This run uses the IHP SG13G2 PDK with a modified .lib file. The gates' delay, capacitance and power values were changed, so the results differ from those of the original IHP SG13G2. The other PDK files (.lef, .gds, wire RC) are unchanged.

--- config.mk ---
export PLATFORM = ihp-sg13g2
export DESIGN_NAME = aes256_dualrail_trace_sequencer_flat
export DESIGN_NICKNAME = d
export VERILOG_FILES = /design/src/rtl/aes256_dualrail_trace_sequencer_if.sv /design/src/rtl/aes256_dualrail_trace_sequencer.sv /design/src/flat_wrapper.sv
export SDC_FILE = /design/constraint.sdc
export NUM_CORES = 1
export LEC_CHECK = 0
export BUFFER_PORTS_ARGS = -buffer_cell sg13g2_buf_4
export CAP_MARGIN = 5
export CORE_UTILIZATION = 55
export DETAILED_ROUTE_END_ITERATION = 7
export LIB_FILES = /design/modified/sg13g2_stdcell_typ_1p20V_25C.lib
export PLACE_DENSITY = 0.95
export SYNTH_ARGS = -nofsm -noshare
export SYNTH_HDL_FRONTEND = slang
export SYNTH_SLANG_ARGS = --single-unit
--- constraint.sdc ---
create_clock -name Clk -period 3.8 [get_ports Clk]
set_input_delay 0.38 -clock Clk [delete_from_list [all_inputs] [get_ports Clk]]
set_output_delay 0.38 -clock Clk [all_outputs]
set_load 0.02 [all_outputs]
--- src/rtl/aes256_dualrail_trace_sequencer_if.sv ---
// Campaign host and dual-rail AES core signals for the trace sequencer.
// The slave modport is the sequencer; the master modport is the host/core side.
interface aes256_dualrail_trace_sequencer_if #(
  parameter int N     = 128,
  parameter int CNT_W = 16
);
  logic             Start;
  logic [CNT_W-1:0] Num_traces;
  logic [9:0]       Gap_cycles;
  logic             Chain_mode;
  logic [N-1:0]     Seed;
  logic [N-1:0]     Cipher_in_T;
  logic [N-1:0]     Cipher_in_F;
  logic             Done;
  logic             Flag_in;
  logic             Core_Reset;
  logic [N-1:0]     Plain_Text_T;
  logic [N-1:0]     Plain_Text_F;
  logic             Trigger;
  logic             Busy;
  logic             Finished;
  logic [CNT_W-1:0] Trace_count;
  logic [CNT_W-1:0] Fault_count;
  logic             Timeout_err;
  logic [N-1:0]     Last_Cipher_T;

  modport slave (
    input  Start, Num_traces, Gap_cycles, Chain_mode, Seed,
           Cipher_in_T, Cipher_in_F, Done, Flag_in,
    output Core_Reset, Plain_Text_T, Plain_Text_F, Trigger, Busy, Finished,
           Trace_count, Fault_count, Timeout_err, Last_Cipher_T
  );

  modport master (
    output Start, Num_traces, Gap_cycles, Chain_mode, Seed,
           Cipher_in_T, Cipher_in_F, Done, Flag_in,
    input  Core_Reset, Plain_Text_T, Plain_Text_F, Trigger, Busy, Finished,
           Trace_count, Fault_count, Timeout_err, Last_Cipher_T
  );
endinterface

--- src/rtl/aes256_dualrail_trace_sequencer.sv ---
// Runs repeated precharge/evaluate/capture cycles on a dual-rail AES-256 core,
// generating plaintexts, checking rail complementarity and pacing scope triggers.
module aes256_dualrail_trace_sequencer #(
  parameter int N                = 128,
  parameter int CNT_W            = 16,
  parameter int PRECHARGE_CYCLES = 4,
  parameter int TIMEOUT          = 1023
) (
  input logic Clk,
  input logic ResetAll_n,
  aes256_dualrail_trace_sequencer_if.slave bus
);

  typedef enum logic [2:0] {IDLE, PRE, EVAL, CAP, GAP, FIN} state_t;

  localparam int CW = 16;
  localparam logic [N-1:0] POLY = N'(8'h87);

  state_t           state, next_state;
  logic [CW-1:0]    cnt;
  logic             done_q, flag_q;
  logic [CNT_W-1:0] num_traces_r, trace_count, fault_count;
  logic [9:0]       gap_r, gap_len;
  logic             chain_r;
  logic [N-1:0]     plain_t, last_cipher, lfsr_next;
  logic             finished, timeout_err;
  logic             rail_fault;

  // Galois step; the all-zero state would lock up, so it restarts at 1.
  always_comb begin
    lfsr_next = {plain_t[N-2:0], 1'b0} ^ (plain_t[N-1] ? POLY : '0);
    if (plain_t == '0) lfsr_next = N'(1);
  end

  assign gap_len    = (gap_r == 10'd0) ? 10'd1 : gap_r;
  assign rail_fault = (bus.Cipher_in_T != ~bus.Cipher_in_F);

  always_comb begin
    next_state     = state;
    bus.Core_Reset = 1'b1;
    bus.Trigger    = 1'b0;
    bus.Busy       = 1'b0;
    case (state)
      IDLE: if (bus.Start) next_state = (bus.Num_traces == '0) ? FIN : PRE;
      PRE: begin
        bus.Busy = 1'b1;
        if (cnt == CW'(PRECHARGE_CYCLES - 1)) next_state = EVAL;
      end
      EVAL: begin
        bus.Busy       = 1'b1;
        bus.Core_Reset = 1'b0;
        bus.Trigger    = (cnt == '0);
        if (done_q && flag_q)              next_state = CAP;
        else if (cnt == CW'(TIMEOUT - 1))  next_state = FIN;
      end
      CAP: begin
        bus.Busy   = 1'b1;
        next_state = ((trace_count + CNT_W'(1)) == num_traces_r) ? FIN : GAP;
      end
      GAP: begin
        bus.Busy = 1'b1;
        if (cnt == (CW'(gap_len) - CW'(1))) next_state = PRE;
      end
      FIN:     next_state = IDLE;
      default: next_state = IDLE;
    endcase
  end

  // The phase counter restarts on every state change and is shared by PRE, EVAL and GAP.
  always_ff @(posedge Clk) begin
    if (!ResetAll_n) begin
      state        <= IDLE;
      cnt          <= '0;
      done_q       <= 1'b0;
      flag_q       <= 1'b0;
      num_traces_r <= '0;
      gap_r        <= '0;
      chain_r      <= 1'b0;
      plain_t      <= '0;
      last_cipher  <= '0;
      trace_count  <= '0;
      fault_count  <= '0;
      finished     <= 1'b0;
      timeout_err  <= 1'b0;
    end else begin
      state  <= next_state;
      done_q <= bus.Done;
      flag_q <= bus.Flag_in;
      if (next_state != state) cnt <= '0;
      else if (cnt != '1)      cnt <= cnt + CW'(1);
      case (state)
        IDLE: if (bus.Start) begin
          num_traces_r <= bus.Num_traces;
          gap_r        <= bus.Gap_cycles;
          chain_r      <= bus.Chain_mode;
          plain_t      <= bus.Seed;
          trace_count  <= '0;
          fault_count  <= '0;
          finished     <= 1'b0;
          timeout_err  <= 1'b0;
        end
        EVAL: if (next_state == FIN) timeout_err <= 1'b1;
        CAP: begin
          last_cipher <= bus.Cipher_in_T;
          trace_count <= trace_count + CNT_W'(1);
          if (rail_fault && (fault_count != '1)) fault_count <= fault_count + CNT_W'(1);
          plain_t <= chain_r ? bus.Cipher_in_T : lfsr_next;
        end
        default: ;
      endcase
      if (next_state == FIN) finished <= 1'b1;
    end
  end

  assign bus.Plain_Text_T  = plain_t;
  assign bus.Plain_Text_F  = ~plain_t;
  assign bus.Finished      = finished;
  assign bus.Trace_count   = trace_count;
  assign bus.Fault_count   = fault_count;
  assign bus.Timeout_err   = timeout_err;
  assign bus.Last_Cipher_T = last_cipher;

endmodule

--- src/flat_wrapper.sv ---
// flat-port wrapper written by rule: the top's interface ports become plain ports
module aes256_dualrail_trace_sequencer_flat 
#(
  parameter int N                = 128,
  parameter int CNT_W            = 16,
  parameter int PRECHARGE_CYCLES = 4,
  parameter int TIMEOUT          = 1023
)
  (Clk, ResetAll_n, bus_Start, bus_Num_traces, bus_Gap_cycles, bus_Chain_mode, bus_Seed, bus_Cipher_in_T, bus_Cipher_in_F, bus_Done, bus_Flag_in, bus_Core_Reset, bus_Plain_Text_T, bus_Plain_Text_F, bus_Trigger, bus_Busy, bus_Finished, bus_Trace_count, bus_Fault_count, bus_Timeout_err, bus_Last_Cipher_T);
  aes256_dualrail_trace_sequencer_if #(.N(N), .CNT_W(CNT_W)) bus_i ();
  input logic Clk;
  input logic ResetAll_n;
  input wire logic [$bits(bus_i.Start)-1:0] bus_Start;
  input wire logic [$bits(bus_i.Num_traces)-1:0] bus_Num_traces;
  input wire logic [$bits(bus_i.Gap_cycles)-1:0] bus_Gap_cycles;
  input wire logic [$bits(bus_i.Chain_mode)-1:0] bus_Chain_mode;
  input wire logic [$bits(bus_i.Seed)-1:0] bus_Seed;
  input wire logic [$bits(bus_i.Cipher_in_T)-1:0] bus_Cipher_in_T;
  input wire logic [$bits(bus_i.Cipher_in_F)-1:0] bus_Cipher_in_F;
  input wire logic [$bits(bus_i.Done)-1:0] bus_Done;
  input wire logic [$bits(bus_i.Flag_in)-1:0] bus_Flag_in;
  output wire logic [$bits(bus_i.Core_Reset)-1:0] bus_Core_Reset;
  output wire logic [$bits(bus_i.Plain_Text_T)-1:0] bus_Plain_Text_T;
  output wire logic [$bits(bus_i.Plain_Text_F)-1:0] bus_Plain_Text_F;
  output wire logic [$bits(bus_i.Trigger)-1:0] bus_Trigger;
  output wire logic [$bits(bus_i.Busy)-1:0] bus_Busy;
  output wire logic [$bits(bus_i.Finished)-1:0] bus_Finished;
  output wire logic [$bits(bus_i.Trace_count)-1:0] bus_Trace_count;
  output wire logic [$bits(bus_i.Fault_count)-1:0] bus_Fault_count;
  output wire logic [$bits(bus_i.Timeout_err)-1:0] bus_Timeout_err;
  output wire logic [$bits(bus_i.Last_Cipher_T)-1:0] bus_Last_Cipher_T;
  assign bus_i.Start = bus_Start;
  assign bus_i.Num_traces = bus_Num_traces;
  assign bus_i.Gap_cycles = bus_Gap_cycles;
  assign bus_i.Chain_mode = bus_Chain_mode;
  assign bus_i.Seed = bus_Seed;
  assign bus_i.Cipher_in_T = bus_Cipher_in_T;
  assign bus_i.Cipher_in_F = bus_Cipher_in_F;
  assign bus_i.Done = bus_Done;
  assign bus_i.Flag_in = bus_Flag_in;
  assign bus_Core_Reset = bus_i.Core_Reset;
  assign bus_Plain_Text_T = bus_i.Plain_Text_T;
  assign bus_Plain_Text_F = bus_i.Plain_Text_F;
  assign bus_Trigger = bus_i.Trigger;
  assign bus_Busy = bus_i.Busy;
  assign bus_Finished = bus_i.Finished;
  assign bus_Trace_count = bus_i.Trace_count;
  assign bus_Fault_count = bus_i.Fault_count;
  assign bus_Timeout_err = bus_i.Timeout_err;
  assign bus_Last_Cipher_T = bus_i.Last_Cipher_T;
  aes256_dualrail_trace_sequencer #(.N(N), .CNT_W(CNT_W), .PRECHARGE_CYCLES(PRECHARGE_CYCLES), .TIMEOUT(TIMEOUT)) u_core (.Clk(Clk), .ResetAll_n(ResetAll_n), .bus(bus_i));
endmodule
--- ihp-sg13g2_excerpts/config.mk ---
# From ihp-sg13g2/config.mk (excerpt)
# The design's config.mk overrides what is set with ?=.
export DONT_USE_CELLS += \
sg13g2_lgcp_1 \
sg13g2_sighold \
sg13g2_slgcp_1 \
sg13g2_dfrbp_2
export CORE_MARGIN ?= 17.5
export PLACE_DENSITY ?= 0.65
export MIN_ROUTING_LAYER    ?= Metal2
export MAX_ROUTING_LAYER    ?= Metal5
--- ihp-sg13g2_excerpts/tech.lef ---
# From ihp-sg13g2/lef/sg13g2_tech.lef (excerpt)
LAYER Metal2
  TYPE ROUTING ;
  DIRECTION VERTICAL ;
  PITCH 0.48 ;
  WIDTH 0.20 ;
END Metal2
LAYER Metal3
  TYPE ROUTING ;
  DIRECTION HORIZONTAL ;
  PITCH 0.42 ;
  WIDTH 0.20 ;
END Metal3
LAYER Metal4
  TYPE ROUTING ;
  DIRECTION VERTICAL ;
  PITCH 0.48 ;
  WIDTH 0.20 ;
END Metal4
LAYER Metal5
  TYPE ROUTING ;
  DIRECTION HORIZONTAL ;
  PITCH 0.42 ;
  WIDTH 0.20 ;
END Metal5
# From ihp-sg13g2/lef/sg13g2_stdcell.lef (excerpt)
SITE CoreSite
  CLASS CORE ;
  SIZE 0.48 BY 3.78 ;
END CoreSite
--- ihp-sg13g2_excerpts/setRC.tcl ---
# From ihp-sg13g2/setRC.tcl (excerpt)
# Resistance in kohm and capacitance in pF, per um of wire. Final timing uses extracted values instead.
set_layer_rc -layer Metal2 -resistance 2.53519E-03 -capacitance 1.69121E-04
set_layer_rc -layer Metal3 -resistance 1.54329E-03 -capacitance 1.82832E-04
set_layer_rc -layer Metal4 -resistance 6.31424E-04 -capacitance 1.66454E-04
set_layer_rc -layer Metal5 -resistance 6.84051E-04 -capacitance 8.57431E-05
set_wire_rc -signal -resistance 2.07259E-03 -capacitance 1.73072E-04
set_wire_rc -clock -resistance 2.48603E-03 -capacitance 1.44812E-04
--- ihp-sg13g2_excerpts/modified/cells.lib ---
/* Modified .lib (not the original IHP SG13G2 values) */
/* Excerpt of the modified library that the flow read. Cells: for some kinds of gate, the type with
   the most total area after synthesis of the first run. Some cells of the worst setup path after
   synthesis of the first run are included. Some of that path's arcs have their delay table, with
   only the index points near the path's slews and loads. Further tables are examples, with their
   first few index points only. Other cells, attributes and tables are omitted. */
/* /design/modified/sg13g2_stdcell_typ_1p20V_25C.lib (modified) */
library (sg13g2_stdcell_typ_1p20V_25C) {
  delay_model : table_lookup;
  capacitive_load_unit (1,pf);
  leakage_power_unit : "1pW";
  time_unit : "1ns";
  voltage_unit : "1V";
  input_threshold_pct_fall : 50;
  input_threshold_pct_rise : 50;
  nom_voltage : 1.2;
  output_threshold_pct_fall : 50;
  output_threshold_pct_rise : 50;
  slew_lower_threshold_pct_fall : 20;
  slew_lower_threshold_pct_rise : 20;
  slew_upper_threshold_pct_fall : 80;
  slew_upper_threshold_pct_rise : 80;
  power_lut_template (POWER_7x7ds1) {
    variable_1 : input_transition_time;
    variable_2 : total_output_net_capacitance;
  }
  lu_table_template (TIMING_DELAY_7x7ds1) {
    variable_1 : input_net_transition;
    variable_2 : total_output_net_capacitance;
  }
  power_lut_template (passive_POWER_7x1ds1) {
    variable_1 : input_transition_time;
  }
  cell (sg13g2_a221oi_1) {
    area : 14.5152;
    cell_leakage_power : 172.063;
    pin (Y) {
      direction : "output";
      function : "!((A1*A2)+(B1*B2)+C1)";
      timing () {
        related_pin : "A1";
        timing_sense : negative_unate;
        timing_type : combinational;
        cell_rise (TIMING_DELAY_7x7ds1) {
          index_1 ("0.0186, 0.0966");
          index_2 ("0.001, 0.0234, 0.039");
          values ( \
            "0.113197, 0.325791, 0.471616", \
            "0.143245, 0.358068, 0.504256" \
          );
        }
      }
    }
    pin (A1) {
      direction : "input";
      capacitance : 0.00400484;
    }
    pin (A2) {
      direction : "input";
      capacitance : 0.00405333;
    }
    pin (B1) {
      direction : "input";
      capacitance : 0.00394812;
    }
    pin (B2) {
      direction : "input";
      capacitance : 0.0040778;
    }
    pin (C1) {
      direction : "input";
      capacitance : 0.00385547;
    }
  }
  cell (sg13g2_and2_1) {
    area : 9.072;
    cell_leakage_power : 100.455;
    pin (X) {
      direction : "output";
      function : "(A*B)";
      timing () {
        related_pin : "A";
        timing_sense : positive_unate;
        timing_type : combinational;
        cell_rise (TIMING_DELAY_7x7ds1) {
          index_1 ("0.0186, 0.0966");
          index_2 ("0.001, 0.0234, 0.039");
          values ( \
            "0.113369, 0.23099, 0.305722", \
            "0.168413, 0.287699, 0.362301" \
          );
        }
      }
    }
    pin (A) {
      direction : "input";
      capacitance : 0.00249171;
    }
    pin (B) {
      direction : "input";
      capacitance : 0.0024854;
    }
  }
  cell (sg13g2_buf_1) {
    area : 7.2576;
    cell_leakage_power : 75.0156;
    pin (X) {
      direction : "output";
      function : "A";
      timing () {
        related_pin : "A";
        timing_sense : positive_unate;
        timing_type : combinational;
        cell_rise (TIMING_DELAY_7x7ds1) {
          index_1 ("0.0186, 0.0966, 0.174");
          index_2 ("0.001, 0.0234");
          values ( \
            "0.053677, 0.12454", \
            "0.0896122, 0.161166", \
            "0.112091, 0.184441" \
          );
        }
      }
    }
    pin (A) {
      direction : "input";
      capacitance : 0.00285187;
    }
  }
  cell (sg13g2_dfrbpq_1) {
    area : 48.9888;
    cell_leakage_power : 357.361;
    pin (Q) {
      direction : "output";
      function : "IQ";
      timing () {
        related_pin : "CLK";
        timing_sense : non_unate;
        timing_type : rising_edge;
        cell_rise (TIMING_DELAY_7x7ds1) {
          index_1 ("0.0186, 0.0966");
          index_2 ("0.001, 0.0234, 0.039");
          values ( \
            "0.203206, 0.288023, 0.344334", \
            "0.252048, 0.337613, 0.394074" \
          );
        }
      }
    }
    pin (CLK) {
      direction : "input";
      capacitance : 0.00382216;
      internal_power () {
        rise_power (passive_POWER_7x1ds1) {
          index_1 ("0.0186, 0.0966, 0.174");
          values ( \
            "0.0058548, 0.00565007, 0.00566406" \
          );
        }
      }
    }
    pin (D) {
      direction : "input";
      capacitance : 0.00195908;
    }
    pin (RESET_B) {
      direction : "input";
      capacitance : 0.00701959;
    }
    ff (IQ,IQN) {
      clear : "RESET_B'";
      clocked_on : "CLK";
      next_state : "D";
    }
  }
  cell (sg13g2_inv_1) {
    area : 5.4432;
    cell_leakage_power : 76.2339;
    pin (Y) {
      direction : "output";
      function : "!(A)";
      timing () {
        related_pin : "A";
        timing_sense : negative_unate;
        timing_type : combinational;
        cell_rise (TIMING_DELAY_7x7ds1) {
          index_1 ("0.0186, 0.0966");
          index_2 ("0.001, 0.0234");
          values ( \
            "0.0226212, 0.0933866", \
            "0.0438167, 0.140117" \
          );
        }
      }
    }
    pin (A) {
      direction : "input";
      capacitance : 0.00272408;
    }
  }
  cell (sg13g2_mux2_1) {
    area : 18.144;
    cell_leakage_power : 189.681;
    pin (X) {
      direction : "output";
      function : "(!S*A0)+(S*A1)";
      timing () {
        related_pin : "A0";
        timing_sense : positive_unate;
        timing_type : combinational;
        cell_rise (TIMING_DELAY_7x7ds1) {
          index_1 ("0.0186, 0.0966");
          index_2 ("0.001, 0.0234, 0.039");
          values ( \
            "0.0769849, 0.1458, 0.189055", \
            "0.111591, 0.18073, 0.22408" \
          );
        }
      }
    }
    pin (A0) {
      direction : "input";
      capacitance : 0.00305861;
    }
    pin (A1) {
      direction : "input";
      capacitance : 0.00317307;
    }
    pin (S) {
      direction : "input";
      capacitance : 0.00555534;
    }
  }
  cell (sg13g2_nand2_1) {
    area : 7.2576;
    cell_leakage_power : 74.746;
    pin (Y) {
      direction : "output";
      function : "!(A*B)";
      internal_power () {
        related_pin : "B";
        rise_power (POWER_7x7ds1) {
          index_1 ("0.0186, 0.0966");
          index_2 ("0.001, 0.0234");
          values ( \
            "0.000959075, 0.00103162", \
            "0.00088407, 0.000964685" \
          );
        }
      }
    }
    pin (A) {
      direction : "input";
      capacitance : 0.00271277;
    }
    pin (B) {
      direction : "input";
      capacitance : 0.00279943;
    }
  }
  cell (sg13g2_nand4_1) {
    area : 10.8864;
    pin (Y) {
      direction : "output";
      function : "!(A*B*C*D)";
      timing () {
        related_pin : "D";
        timing_sense : negative_unate;
        timing_type : combinational;
        cell_fall (TIMING_DELAY_7x7ds1) {
          index_1 ("0.0186, 0.0966");
          index_2 ("0.001, 0.0234");
          values ( \
            "0.131071, 0.412206", \
            "0.171895, 0.458176" \
          );
        }
      }
    }
    pin (A) {
      direction : "input";
      capacitance : 0.00269877;
    }
    pin (B) {
      direction : "input";
      capacitance : 0.00282972;
    }
    pin (C) {
      direction : "input";
      capacitance : 0.00284733;
    }
    pin (D) {
      direction : "input";
      capacitance : 0.00281938;
    }
  }
  cell (sg13g2_nor2_1) {
    area : 7.2576;
    cell_leakage_power : 73.8019;
    pin (Y) {
      direction : "output";
      function : "!(A+B)";
      internal_power () {
        related_pin : "B";
        rise_power (POWER_7x7ds1) {
          index_1 ("0.0186, 0.0966, 0.174");
          index_2 ("0.001, 0.0234");
          values ( \
            "0.00180351, 0.00214083", \
            "0.00173615, 0.00193633", \
            "0.00186057, 0.00191847" \
          );
        }
      }
    }
    pin (A) {
      direction : "input";
      capacitance : 0.00352719;
    }
    pin (B) {
      direction : "input";
      capacitance : 0.00338611;
    }
  }
  cell (sg13g2_nor4_2) {
    area : 21.7728;
    pin (Y) {
      direction : "output";
      function : "!(A+B+C+D)";
      timing () {
        related_pin : "D";
        timing_sense : negative_unate;
        timing_type : combinational;
        cell_fall (TIMING_DELAY_7x7ds1) {
          index_1 ("0.0186, 0.0966, 0.174");
          index_2 ("0.001, 0.0468, 0.078");
          values ( \
            "0.033485, 0.108124, 0.15709", \
            "0.067139, 0.174588, 0.227487", \
            "0.084678, 0.224418, 0.286268" \
          );
        }
      }
    }
    pin (A) {
      direction : "input";
      capacitance : 0.0066803;
    }
    pin (B) {
      direction : "input";
      capacitance : 0.00663191;
    }
    pin (C) {
      direction : "input";
      capacitance : 0.00657959;
    }
    pin (D) {
      direction : "input";
      capacitance : 0.00641941;
    }
  }
  cell (sg13g2_o21ai_1) {
    area : 9.072;
    cell_leakage_power : 117.775;
    pin (Y) {
      direction : "output";
      function : "!((A1+A2)*B1)";
      timing () {
        related_pin : "A2";
        timing_sense : negative_unate;
        timing_type : combinational;
        cell_rise (TIMING_DELAY_7x7ds1) {
          index_1 ("0.0186, 0.0966");
          index_2 ("0.001, 0.0234");
          values ( \
            "0.0760289, 0.281273", \
            "0.114267, 0.32759" \
          );
        }
      }
    }
    pin (A1) {
      direction : "input";
      capacitance : 0.0043493;
    }
    pin (A2) {
      direction : "input";
      capacitance : 0.00430937;
    }
    pin (B1) {
      direction : "input";
      capacitance : 0.00414042;
    }
  }
  cell (sg13g2_or2_1) {
    area : 9.072;
    cell_leakage_power : 145.917;
    pin (X) {
      direction : "output";
      function : "(A+B)";
    }
    pin (A) {
      direction : "input";
      capacitance : 0.00298719;
    }
    pin (B) {
      direction : "input";
      capacitance : 0.00277952;
    }
  }
  cell (sg13g2_or4_1) {
    area : 14.5152;
    pin (X) {
      direction : "output";
      function : "(A+B+C+D)";
      timing () {
        related_pin : "B";
        timing_sense : positive_unate;
        timing_type : combinational;
        cell_fall (TIMING_DELAY_7x7ds1) {
          index_1 ("0.0186, 0.0966");
          index_2 ("0.001, 0.0234");
          values ( \
            "0.226656, 0.335322", \
            "0.259814, 0.368676" \
          );
        }
      }
    }
    pin (A) {
      direction : "input";
      capacitance : 0.0031313;
    }
    pin (B) {
      direction : "input";
      capacitance : 0.00302155;
    }
    pin (C) {
      direction : "input";
      capacitance : 0.00298191;
    }
    pin (D) {
      direction : "input";
      capacitance : 0.00288257;
    }
  }
  cell (sg13g2_tiehi) {
    area : 7.2576;
    cell_leakage_power : 37.1623;
    pin (L_HI) {
      direction : "output";
      function : "1";
    }
  }
  cell (sg13g2_xor2_1) {
    area : 14.5152;
    cell_leakage_power : 164.487;
    pin (X) {
      direction : "output";
      function : "(A^B)";
      timing () {
        related_pin : "A";
        timing_sense : non_unate;
        timing_type : combinational;
        cell_rise (TIMING_DELAY_7x7ds1) {
          index_1 ("0.0186, 0.0966");
          index_2 ("0.001, 0.0234, 0.039");
          values ( \
            "0.0781058, 0.253587, 0.373774", \
            "0.116162, 0.29761, 0.418188" \
          );
        }
      }
    }
    pin (A) {
      direction : "input";
      capacitance : 0.00637725;
    }
    pin (B) {
      direction : "input";
      capacitance : 0.00570053;
    }
  }
}
(results with the modified .lib)
### Cells and area after synthesis of the first run, for the excerpt's cell types

Instances and area
* dfrbpq_1: count 338, area of all instances 16558.2 µm²
* nand2_1: count 482, area of all instances 3498.2 µm²
* nor2_1: count 332, area of all instances 2409.5 µm²
* a221oi_1: count 131, area of all instances 1901.5 µm²
* buf_1: count 217, area of all instances 1574.9 µm²
* o21ai_1: count 168, area of all instances 1524.1 µm²
* xor2_1: count 77, area of all instances 1117.7 µm²
* inv_1: count 152, area of all instances 827.4 µm²
* nand4_1: count 43, area of all instances 468.1 µm²
* and2_1: count 15, area of all instances 136.1 µm²
* nor4_2: count 6, area of all instances 130.6 µm²
* mux2_1: count 7, area of all instances 127.0 µm²
* or2_1: count 14, area of all instances 127.0 µm²
* or4_1: count 8, area of all instances 116.1 µm²
* tiehi: count 1, area of all instances 7.3 µm²
* types not in the excerpt (20): count 621, area of all instances 6365.9 µm²
* all cells: count 2612, area of all instances 36889.5 µm²

### Cell delays on the worst setup path before layout of the first run

No wires, ideal clock.

* kind: flip-flop to flip-flop
* clock arrival at the launching flip-flop: 0.0000 ns

Arcs
* dfrbpq_1: pins CLK -> Q, edges rise -> rise, input slew 0.0000 ns, load 0.0229 pF, arc delay 0.2743 ns
* buf_1: pins A -> X, edges rise -> rise, input slew 0.1315 ns, load 0.0191 pF, arc delay 0.1579 ns
* nand4_1: pins D -> Y, edges rise -> fall, input slew 0.0952 ns, load 0.0028 pF, arc delay 0.1943 ns
* buf_1: pins A -> X, edges fall -> fall, input slew 0.1449 ns, load 0.0165 pF, arc delay 0.1488 ns
* nor4_1: pins B -> Y, edges fall -> rise, input slew 0.0670 ns, load 0.0034 pF, arc delay 0.2196 ns
* buf_2: pins A -> X, edges rise -> rise, input slew 0.1775 ns, load 0.0347 pF, arc delay 0.1859 ns
* nor4_1: pins A -> Y, edges rise -> fall, input slew 0.0905 ns, load 0.0030 pF, arc delay 0.0954 ns
* or4_1: pins B -> X, edges fall -> fall, input slew 0.0685 ns, load 0.0042 pF, arc delay 0.2636 ns
* o21ai_1: pins A1 -> Y, edges fall -> rise, input slew 0.0576 ns, load 0.0066 pF, arc delay 0.1573 ns
* nor4_2: pins D -> Y, edges rise -> fall, input slew 0.1453 ns, load 0.0075 pF, arc delay 0.0963 ns
* o21ai_1: pins A2 -> Y, edges fall -> rise, input slew 0.0642 ns, load 0.0034 pF, arc delay 0.1205 ns
* buf_2: pins A -> X, edges rise -> rise, input slew 0.0990 ns, load 0.0258 pF, arc delay 0.1434 ns
* buf_4: pins A -> X, edges rise -> rise, input slew 0.0704 ns, load 0.0359 pF, arc delay 0.1375 ns
* nor2_1: pins A -> Y, edges rise -> fall, input slew 0.0582 ns, load 0.0020 pF, arc delay 0.0584 ns

* data arrival time: 2.2533 ns
* data required time: 3.6353 ns
* slack: 1.3821 ns

(results with the modified .lib)
==> results of run 1 <==
[area by class of cell]
class	count	share of cell area [%]
clock buffers	58	4.493
inverters	152	1.527
multi-input cells	1880	32.66
flip-flops and latches	338	30.56
tie cells	338	4.527
repair buffers	1120	26.23
[kinds of logic (layout without fill, tap and decap cells)]
family | after synthesis | after routing | share of synthesized area (%)
buf+inv | 393 | 1330 | 7.117
compound gates | 514 | 514 | 14.76
xor+xnor | 147 | 147 | 5.784
simple gates | 1212 | 1212 | 27.09
other cells | 1 | 338 | 0.01967
flops | 338 | 338 | 44.89
mux | 7 | 7 | 0.3443
[sequential cells by signal, summed over array words and instances, names as in the netlist, 3 cells and up]
name and cells:
u_core.bus.Last_Cipher_T 128, u_core.bus.Plain_Text_T 128, u_core.bus.Fault_count 16, u_core.bus.Trace_count 16
u_core.cnt 16, u_core.num_traces_r 16, u_core.gap_r 10, u_core.state 3
[power breakdown]
group / total (W) / internal [W] / switching (W)
registers: 0.00272 / 0.00262 / 0.0000961
clock network: 0.00247 / 0.00110 / 0.00137
logic: 0.00125 / 0.000343 / 0.000905
[path summary, 6_finish.rpt]
check / start / endpoint / slack (ns)
worst max register to register: u_core.bus.Trace_count[2] / u_core.cnt[1] / 0.49
worst min-delay path: bus_Cipher_in_T[67] / u_core.bus.Last_Cipher_T[67] / 0.22
worst min register to register: u_core.gap_r[8] / u_core.gap_r[8] / 0.41
worst max-delay path: u_core.bus.Trace_count[2] / u_core.cnt[1] / 0.49
[worst max-delay path: stages (launching register included)]
cell	delay, ns
dfrbpq_1	0.38
nand4_1	0.61
nor2_2	0.27
nand2_1	0.40
nor4_1	0.40
a21oi_1	0.15
nor4_2	0.31
o21ai_1	0.17
buf_1	0.20
nor3_1	0.21
[per-layer routing]
layer,GRT usage [%],vias up
Metal1,-,11380
Metal2,51.79,12160
Metal3,35.52,2714
Metal4,6.446,126
Metal5,0.1522,-
[metrics by stage]
step	utilization (%)	hold WS [ns]	setup slack, ns
after floorplan	-	0.3884	1.382
after global placement	77.82	0.3911	0.05702
after detailed placement	77.82	0.4049	0.09930
after CTS	81.49	0.1838	0.5225
after global routing	81.49	0.1701	0.3575
final	81.49	0.2189	0.4876
[cells in the final DEF, fill, tap and decap left out]
cell type / synthesis / final
dfrbpq_1: 338 / 338
buf_8: 0 / 10
nor4_1: 83 / 83
inv_1: 152 / 152
a21o_1: 8 / 8
or3_2: 1 / 1
buf_2: 23 / 2
or2_1: 14 / 14
a221oi_1: 131 / 131
a22oi_1: 23 / 23
nand2b_2: 2 / 2
and3_2: 1 / 1
nand3_1: 29 / 29
nor2_1: 332 / 332
nand2b_1: 10 / 10
nor2_2: 2 / 2
nand2_1: 482 / 482
tiehi: 1 / 338
and2_1: 15 / 15
and3_1: 7 / 7
or3_1: 1 / 1
buf_4: 1 / 836
nor3_2: 3 / 3
nand4_1: 43 / 43
buf_1: 217 / 281
mux2_1: 7 / 7
o21ai_1: 168 / 168
a21oi_1: 184 / 184
buf_16: 0 / 49
and4_1: 4 / 4
nand3b_1: 8 / 8
xnor2_1: 70 / 70
or4_1: 8 / 8
nor4_2: 6 / 6
xor2_1: 77 / 77
nor2b_1: 7 / 7
nor3_1: 154 / 154
==> out/results.tsv, run 1 <==
stage	metric	value	unit
clocking	CTS max path bufs	3	
timing	f_max	301.9	MHz
clocking	CTS tree	done	
detailed_routing	routed vias/inst	6.789	
layout	Multi-input gate area	0.01770	mm2
grt	initial antenna violation count	0	
setup_path	CP endpoint kind	register	
synthesis	Avg Cell Area, Syn	14.12	um2
grt	gr ovfl total	0	
floorplanning	core area	0.06650	mm2
timing	relative slew slack	71.90	%
timing	RSZ-0062 raised after global routing	no	
clocking	CTS Buf Count	52	
timing	Worst-Margin Slew	0.7046	ns
layout	Post-Layout Cell Count	3886	
layout	P&R area growth vs syn	46.89	%
timing	Setup Skew	0.01746	ns
hold_path	HP Class	primary input to register	
synthesis	Main synth FF type	dfrbpq_1	
detailed_routing	initial DRC count	3927	
power_and_ir_drop	Worst VDD drop	5.482	mV
synthesis	Synth Register Bits	338	
synthesis	register area share after synthesis	44.89	%
detailed_routing	DRT antenna net count	0	
floorplanning	# rows	68	
layout	nets	4298	
clocking	cts hold-fix bufs	0	
detailed_routing	Highest Signal Layer	Metal5	
detailed_routing	Metal4 wire length	25000	um
place	Buffers on Ports	836	
synthesis	Synth warnings	1	
detailed_routing	DR DRC count	0	
timing	final hold violation count	0	
synthesis	post-synthesis cell count	2612	
grt	pin count of the biggest net entering global routing	9	
timing	final period utilization	87.17	%
layout	fillers	2284	
synthesis	Yosys top cell area share	44.89	%
run_status	run status	completed	
layout	ratio of cells with drive above 1 in the final layout	23.47	%
grt	first-pass GRT wire length	216700	um
layout	Ant. Diodes	0	
setup_path	critical path type	register to register	
synthesis	Netlist cell types	35	
timing	max-fanout violation count	0	
clocking	clk slew on worst S/H paths	0.03	ns
clocking	clk root buf	buf_8	
job	Max Cap Viol	0	
clocking	CTS Sinks	338	
detailed_routing	routed wl Metal3	68660	um
synthesis	Synth area leaders	dfrbpq_1, nand2_1, nor2_1	
setup_path	Worst Setup Start Kind	register	
place	dpl cell area	0.05175	mm2
grt	GRT Total Usage	22.94	%
timing	Setup violations, final	0	
power_and_ir_drop	Leak	912.5	nW
synthesis	largest area contributor in the netlist	dfrbpq_1	
grt	vias in the first global route	24560	
detailed_routing	post-DR wirelength/cell	40.40	um
detailed_routing	Metal2 wire length	62330	um
clocking	setup bufs post-CTS	0	
place	Inst Count DP	3828	
synthesis	count leader, synth	nand2_1	
clocking	clock latency on the worst-skew pair	0.41	ns
setup_path	worst-path fanout max	8	
floorplanning	Die Width	294.0	um
floorplanning	tap cells	0	
setup_path	worst reg-to-reg path cell count	9	
place	RD Place Congestion	0.7049	
layout	final instance area	0.05419	mm2
synthesis	synthesized cell area	0.03689	mm2
floorplanning	Die Span Y	294.0	um
detailed_routing	via count of the routed design	26380	
timing	Slew Limit Fails	0	
hold_path	WHS Path Cells	3	
clocking	Resize count post-CTS	0	
setup_path	required time of the worst setup path	3.98	ns
power_and_ir_drop	PD cells	118.9	mW/mm2
floorplanning	Initial Utilization	55.47	%
timing	Setup TNS	0	ns
floorplanning	Ports	837	
layout	register area	0.01656	mm2
clocking	H-tree depth	3	
synthesis	Commonest cells post-synth	nand2_1, dfrbpq_1, nor2_1	
power_and_ir_drop	Tot Pwr	0.006443	W
detailed_routing	Pre-antenna DRT Iters	5	
timing	fin crit period	3.312	ns
detailed_routing	Routed WL	157000	um
setup_path	worst path arrival time	3.49	ns
place	DP HPWL	132100	um
floorplanning	DIE AREA	0.08643	mm2
(Power assumes the default switching activity.)
==> inputs of run 2 (changes only) <==
--- a/config.mk
+++ b/config.mk
@@ -7,7 +7,9 @@
 export LEC_CHECK = 0
 export BUFFER_PORTS_ARGS = -buffer_cell sg13g2_buf_4
 export CAP_MARGIN = 5
-export CORE_UTILIZATION = 55
+export CELL_PAD_IN_SITES_DETAIL_PLACEMENT = 1
+export CELL_PAD_IN_SITES_GLOBAL_PLACEMENT = 1
+export CORE_UTILIZATION = 42
 export DETAILED_ROUTE_END_ITERATION = 7
 export LIB_FILES = /design/modified/sg13g2_stdcell_typ_1p20V_25C.lib
 export PLACE_DENSITY = 0.95
(results with the modified .lib)
==> out/results.tsv, run 2 (synthesis gave the netlist of run 1 again) <==
stage	metric	value	unit	change
detailed_routing	DR DRC count	0		unchanged
floorplanning	Die Width	331.4	um	was 294.0 um
floorplanning	DIE AREA	0.1098	mm2	was 0.08643 mm2
timing	Setup violations, final	0		unchanged
grt	GR Util Metal2	47.44	%	was 51.79%
power_and_ir_drop	PD cells	122.6	mW/mm2	was 118.9 mW/mm2
clocking	setup bufs post-CTS	0		unchanged
floorplanning	Ports	837		unchanged
timing	relative slew slack	65.91	%	was 71.90%
detailed_routing	via count of the routed design	25820		was 26,380
timing	max-fanout violation count	0		unchanged
timing	Worst-Margin Slew	0.8548	ns	was 0.7046 ns
clocking	clk slew on worst S/H paths	0.03	ns	about the same
grt	initial antenna violation count	0		unchanged
hold_path	WHS Path Cells	2		was 3
place	dpl cell area	0.05182	mm2	was 0.05175 mm2
timing	Setup Skew	0.01596	ns	was 0.01746 ns
layout	final instance area	0.05446	mm2	was 0.05419 mm2
layout	fillers	6021		was 2,284
setup_path	WP depth	11		was 9
setup_path	Setup crit start	bus_Cipher_in_T[86]		was u_core.bus.Trace_count[2]
floorplanning	Initial Utilization	42.32	%	was 55.47%
layout	most common cell after layout, fill and taps aside	buf_4		unchanged
layout	P&R area growth vs syn	47.62	%	was 46.89%
run_status	run status	completed		unchanged
place	Buffers on Ports	836		unchanged
grt	first-pass GRT wire length	242300	um	was 216,700 um
setup_path	slowest stage delay, CP	0.76	ns	was 0.61 ns
setup_path	RR Startpoint	u_core.bus.Trace_count[3]		was u_core.bus.Trace_count[2]
grt	grt Metal3 use	31.48	%	was 35.52%
floorplanning	Die Span Y	331.4	um	was 294.0 um
setup_path	required time of the worst setup path	3.96	ns	was 3.98 ns
power_and_ir_drop	NetSw	0.002508	W	was 0.002376 W
clocking	CTS max path bufs	3		unchanged
timing	fin crit period	3.524	ns	was 3.312 ns
setup_path	WP buf/inv	3		was 1
layout	Ant. Diodes	0		unchanged
place	pre-CTS WS	0.04870	ns	was 0.09930 ns
floorplanning	tap cells	0		unchanged
setup_path	critical path type	primary input to register		was register to register
clocking	cts hold-fix bufs	0		unchanged
floorplanning	# rows	78		was 68
timing	Setup TNS	0	ns	unchanged
job	Max Cap Viol	0		unchanged
detailed_routing	initial DRC count	3039		was 3,927
grt	pin count of the biggest net entering global routing	9		unchanged
setup_path	worst-path fanout max	8		unchanged
setup_path	worst reg-to-reg path cell count	9		unchanged
place	DP HPWL	143500	um	was 132,100 um
power_and_ir_drop	share of total power in the clock network	39.9	%	was 38.4%
timing	f_max	283.8	MHz	was 301.9 MHz
grt	gr ovfl total	0		unchanged
timing	Slew Limit Fails	0		unchanged
layout	nets	4304		was 4,298
floorplanning	core area	0.08718	mm2	was 0.06650 mm2
power_and_ir_drop	Comb pwr share	19.3	%	was 19.4%
grt	vias in the first global route	25410		was 24,560
detailed_routing	post-DR wirelength/cell	45.56	um	was 40.40 um
clocking	CTS Sinks	338		unchanged
detailed_routing	DRT antenna net count	0		unchanged
power_and_ir_drop	Reg power frac	40.8	%	was 42.2%
clocking	CTS tree	done		unchanged
clocking	CTS Buf Count	52		unchanged
detailed_routing	Routed WL	177300	um	was 157,000 um
clocking	H-tree depth	3		unchanged
timing	RSZ-0062 raised after global routing	no		unchanged
power_and_ir_drop	Tot Pwr	0.006678	W	was 0.006443 W
power_and_ir_drop	internal power	0.004168	W	was 0.004066 W
clocking	clk root buf	buf_16		was buf_8
setup_path	CP endpoint kind	register		unchanged
setup_path	Cell Chain, Critical Path	buf_4 -> xor2_1 -> nand4_1 -> nor4_1 -> nand3b_1 -> nor4_2 -> buf_1 -> buf_1 -> nor4_1 -> xnor2_1 -> nor2_1		was nand4_1 -> nor2_2 -> nand2_1 -> nor4_1 -> a21oi_1 -> nor4_2 -> o21ai_1 -> buf_1 -> nor3_1
grt	GRT Total Usage	20.38	%	was 22.94%
place	RD Place Congestion	0.6571		was 0.7049
setup_path	CP max-delay cell	nand4_1		unchanged
timing	final hold violation count	0		unchanged
hold_path	HP Class	primary input to register		unchanged
power_and_ir_drop	switching share of power	37.56	%	was 36.87%
grt	Global Route Metal4 Usage	4.233	%	was 6.446%
layout	most frequent cells in the layout	buf_4, nand2_1, dfrbpq_1, tiehi, nor2_1		unchanged
timing	final period utilization	92.74	%	was 87.17%
setup_path	family with the most delay on the worst path	simple AND/OR/NAND/NOR gates		unchanged
clocking	clock latency on the worst-skew pair	0.35	ns	was 0.41 ns
setup_path	Worst Setup Start Kind	primary input		was register
grt	global route hottest layer	Metal2		unchanged
setup_path	Worst Setup EP	u_core.bus.Fault_count[8]		was u_core.cnt[1]
layout	ratio of cells with drive above 1 in the final layout	23.51	%	was 23.47%
setup_path	RR Endpoint	u_core.bus.Finished		was u_core.cnt[1]
detailed_routing	Pre-antenna DRT Iters	5		unchanged
timing	setup ws final	0.2759	ns	was 0.4876 ns
setup_path	flop2flop setup slack	0.42	ns	was 0.49 ns
power_and_ir_drop	Leak	1359	nW	was 912.5 nW
power_and_ir_drop	Worst VDD drop	4.729	mV	was 5.482 mV
setup_path	worst path arrival time	3.69	ns	was 3.49 ns
detailed_routing	routed vias/inst	6.635		was 6.789
layout	fin util	62.47	%	was 81.49%
-- run 2: changes by cell type in the layout (fill, tap and decap cells not counted) --
cell	delta
buf_1	+4
buf_8	-8
buf_16	+9
nor4_1	-1
buf_2	+1
nor4_2	+1
-- run 2: metrics by stage --
step           hold slack [ns]  cells
2_1_floorplan           0.3884   2949
3_3_place_gp            0.3936   3834
3_5_place_dp            0.4099   3834
4_1_cts                 0.2023   3892
5_1_grt                 0.1978   3892
6_report                0.2631   3892
-- run 2: power by group through the flow --
stage          sequential [W]  clock, W  combinational (W)
6_report              0.00272   0.00266            0.00129
5_1_grt               0.00273   0.00276            0.00137
4_1_cts               0.00272   0.00263            0.00124
3_5_place_dp          0.00274         0            0.00121
3_3_place_gp          0.00274         0            0.00119
2_1_floorplan         0.00274         0           0.000524
-- run 2: layer usage --
layer | routed length, um | vias up
Metal5 | 923 | -
Metal4 | 19660 | 65
Metal3 | 77500 | 1714
Metal2 | 79250 | 12650
Metal1 | - | 11400
-- run 2: repair_timing --
action / in CTS / in global routing
setup endpoints to repair: 0 / 1
resized for setup: 0 / 1
endpoints found under the hold margin: 0 / 0
-- run 2: area by class of cell --
type	count	area (um2)	area share, %
multi-input combinational	1880	17710	32.52
sequential	338	16560	30.41
timing repair buffer	1126	14280	26.22
clock buffer	58	2631	4.831
tie	338	2453	4.505
inverter	152	827.4	1.519
-- run 2: how the worst min path moves through the flow --
stage,startpoint,end,slack (ns)
after floorplan,u_core.cnt[15],u_core.cnt[15],0.39
after global placement,u_core.bus.Fault_count[15],u_core.bus.Fault_count[15],0.39
after detailed placement,u_core.bus.Last_Cipher_T[34],u_core.bus.Last_Cipher_T[34],0.41
after CTS,bus_Flag_in,u_core.flag_q,0.20
after global routing,bus_Flag_in,u_core.flag_q,0.20
final,bus_Flag_in,u_core.flag_q,0.26
==> inputs of run 3 (changes only) <==
--- a/config.mk
+++ b/config.mk
@@ -9,10 +9,10 @@
 export CAP_MARGIN = 5
 export CELL_PAD_IN_SITES_DETAIL_PLACEMENT = 1
 export CELL_PAD_IN_SITES_GLOBAL_PLACEMENT = 1
-export CORE_UTILIZATION = 42
+export CORE_UTILIZATION = 35
 export DETAILED_ROUTE_END_ITERATION = 7
 export LIB_FILES = /design/modified/sg13g2_stdcell_typ_1p20V_25C.lib
-export PLACE_DENSITY = 0.95
+export PLACE_DENSITY_LB_ADDON = 0.1
 export SYNTH_ARGS = -nofsm -noshare
 export SYNTH_HDL_FRONTEND = slang
 export SYNTH_SLANG_ARGS = --single-unit
(results with the modified .lib)
==> out/results.tsv, run 3 (synthesis gave the netlist of run 1 again) <==
stage	metric	value	unit	change
place	Buffers on Ports	836		unchanged
grt	GR Util Metal2	34.43	%	was 47.44%
timing	final hold violation count	0		unchanged
clocking	CTS Sinks	338		unchanged
timing	Slew Limit Fails	0		unchanged
grt	global route hottest layer	Metal2		unchanged
timing	final period utilization	86.87	%	was 92.74%
power_and_ir_drop	Leak	2070	nW	was 1359 nW
setup_path	slowest stage delay, CP	0.54	ns	was 0.76 ns
layout	nets	4312		was 4,304
detailed_routing	DR DRC count	0		unchanged
detailed_routing	initial DRC count	1790		was 3,039
setup_path	WP buf/inv	2		was 3
floorplanning	DIE AREA	0.1294	mm2	was 0.1098 mm2
detailed_routing	post-DR wirelength/cell	43.22	um	was 45.56 um
grt	gr ovfl total	0		unchanged
setup_path	Cell Chain, Critical Path	nand4_1 -> nor4_1 -> buf_1 -> nor3_1 -> or4_1 -> o21ai_1 -> nor4_2 -> o21ai_1 -> buf_1 -> nor3_1		was buf_4 -> xor2_1 -> nand4_1 -> nor4_1 -> nand3b_1 -> nor4_2 -> buf_1 -> buf_1 -> nor4_1 -> xnor2_1 -> nor2_1
power_and_ir_drop	internal power	0.004168	W	about the same
floorplanning	core area	0.1041	mm2	was 0.08718 mm2
timing	max-fanout violation count	0		unchanged
setup_path	worst-path fanout max	8		unchanged
grt	initial antenna violation count	0		unchanged
timing	fin crit period	3.301	ns	was 3.524 ns
clocking	CTS max path bufs	3		unchanged
job	Max Cap Viol	0		unchanged
clocking	CTS tree	done		unchanged
detailed_routing	Routed WL	168600	um	was 177,300 um
place	RD Place Congestion	0.6919		was 0.6571
layout	Ant. Diodes	0		unchanged
layout	most common cell after layout, fill and taps aside	buf_4		unchanged
setup_path	family with the most delay on the worst path	simple AND/OR/NAND/NOR gates		unchanged
grt	first-pass GRT wire length	229900	um	was 242,300 um
grt	Global Route Metal4 Usage	0.2250	%	was 4.233%
layout	ratio of cells with drive above 1 in the final layout	23.64	%	was 23.51%
floorplanning	Die Width	359.7	um	was 331.4 um
grt	pin count of the biggest net entering global routing	9		unchanged
timing	Setup TNS	0	ns	unchanged
grt	grt Metal3 use	31.35	%	was 31.48%
floorplanning	Initial Utilization	35.44	%	was 42.32%
power_and_ir_drop	switching share of power	36.94	%	was 37.56%
setup_path	CP endpoint kind	register		unchanged
floorplanning	# rows	85		was 78
timing	relative slew slack	63.07	%	was 65.91%
clocking	clk root buf	buf_16		unchanged
layout	Post-Layout Cell Count	3900		was 3,892
power_and_ir_drop	PD cells	121.2	mW/mm2	was 122.6 mW/mm2
detailed_routing	via count of the routed design	23570		was 25,820
floorplanning	Die Span Y	359.7	um	was 331.4 um
clocking	clock latency on the worst-skew pair	0.35	ns	about the same
timing	Setup violations, final	0		unchanged
floorplanning	Ports	837		unchanged
timing	setup ws final	0.4990	ns	was 0.2759 ns
timing	RSZ-0062 raised after global routing	no		unchanged
detailed_routing	DRT antenna net count	0		unchanged
setup_path	Worst Setup Start Kind	register		was primary input
place	pre-CTS WS	-0.2169	ns	was 0.04870 ns
power_and_ir_drop	Tot Pwr	0.006612	W	was 0.006678 W
setup_path	critical path type	register to register		was primary input to register
setup_path	required time of the worst setup path	3.94	ns	was 3.96 ns
layout	P&R area growth vs syn	47.85	%	was 47.62%
power_and_ir_drop	Comb pwr share	18.8	%	was 19.3%
clocking	H-tree depth	3		unchanged
run_status	run status	completed		unchanged
floorplanning	tap cells	0		unchanged
grt	GRT Total Usage	16.53	%	was 20.38%
place	Inst Count DP	3841		was 3,834
place	DP HPWL	147100	um	was 143,500 um
layout	most frequent cells in the layout	buf_4, nand2_1, dfrbpq_1, tiehi, nor2_1		unchanged
grt	vias in the first global route	24770		was 25,410
setup_path	worst path arrival time	3.45	ns	was 3.69 ns
hold_path	HP Class	primary input to register		unchanged
setup_path	CP max-delay cell	nor4_1		was nand4_1
timing	Worst-Margin Slew	0.9260	ns	was 0.8548 ns
timing	f_max	302.9	MHz	was 283.8 MHz
clocking	clk slew on worst S/H paths	0.03	ns	about the same
detailed_routing	routed vias/inst	6.043		was 6.635
clocking	CTS Buf Count	52		unchanged
power_and_ir_drop	NetSw	0.002442	W	was 0.002508 W
timing	Setup Skew	0.01063	ns	was 0.01596 ns
power_and_ir_drop	Reg power frac	41.2	%	was 40.8%
power_and_ir_drop	Worst VDD drop	6.193	mV	was 4.729 mV
detailed_routing	Pre-antenna DRT Iters	5		unchanged
power_and_ir_drop	share of total power in the clock network	40.0	%	was 39.9%
## run 3: cell count changes in the layout (fill, tap and decap cells not counted)
cell,previous run,this run
buf_2,3,7
buf_4,836,840
nor4_1,82,83
nor4_2,7,6
## run 3: worst paths after layout
| path | from | end | slack [ns] | cells after the start |
|---|---|---|---|---|
| max | u_core.bus.Trace_count[2] | u_core.cnt[1] | 0.50 | 10 |
| min | bus_Done | u_core.done_q | 0.26 | 2 |
| max reg2reg | u_core.bus.Trace_count[2] | u_core.cnt[1] | 0.50 | 10 |
| min reg2reg | u_core.gap_r[8] | u_core.gap_r[8] | 0.42 | 2 |
## run 3: final cells by class
type,instances,area (um2)
Inverter,152,827.4
Sequential cell,338,16560
Timing Repair Buffer,1134,14370
Fill cell,7273,49560
Tie cell,338,2453
Multi-Input combinational cell,1880,17700
Clock buffer,58,2631
## run 3: metrics by stage
step | cell area [um2] | hold slack, ns | util [%]
4_1_cts | 54530 | 0.1869 | 52.38
3_5_place_dp | 51900 | 0.4049 | 49.86
3_3_place_gp | 51900 | 0.3961 | 49.86
2_1_floorplan | 39340 | 0.3884 | -
6_report | 54540 | 0.2602 | 52.39
5_1_grt | 54540 | 0.1912 | 52.39
## run 3: worst register-to-register path: stages, from the launching register on
cell	delay [ns]
dfrbpq_1	0.38
nand4_1	0.51
nor4_1	0.54
buf_1	0.29
nor3_1	0.16
or4_1	0.32
o21ai_1	0.19
nor4_2	0.13
o21ai_1	0.22
buf_1	0.25
nor3_1	0.12
## run 3: power groups by stage
stage                     clock [W]  combinational [W]  sequential (W)
after global routing        0.00277            0.00134         0.00273
after global placement            0            0.00119         0.00274
after CTS                   0.00264            0.00122         0.00272
after floorplan                   0           0.000524         0.00274
after detailed placement          0            0.00121         0.00274
final                       0.00264            0.00124         0.00272
## run 3: repair_timing
item | in CTS | in global routing
hold buffers | 0 | 0
resized for setup | 0 | 0
setup endpoints to repair | 0 | 4
setup buffers | 0 | 1
## run 3: layer usage
| layer | share of wire [%] | vias up | wire (um) |
|---|---|---|---|
| Metal3 | 53 | 679 | 89810 |
| Metal4 | 2.3 | 29 | 3937 |
| Metal5 | 0.37 | - | 629 |
| Metal1 | - | 11420 | - |
| Metal2 | 44 | 11440 | 74200 |
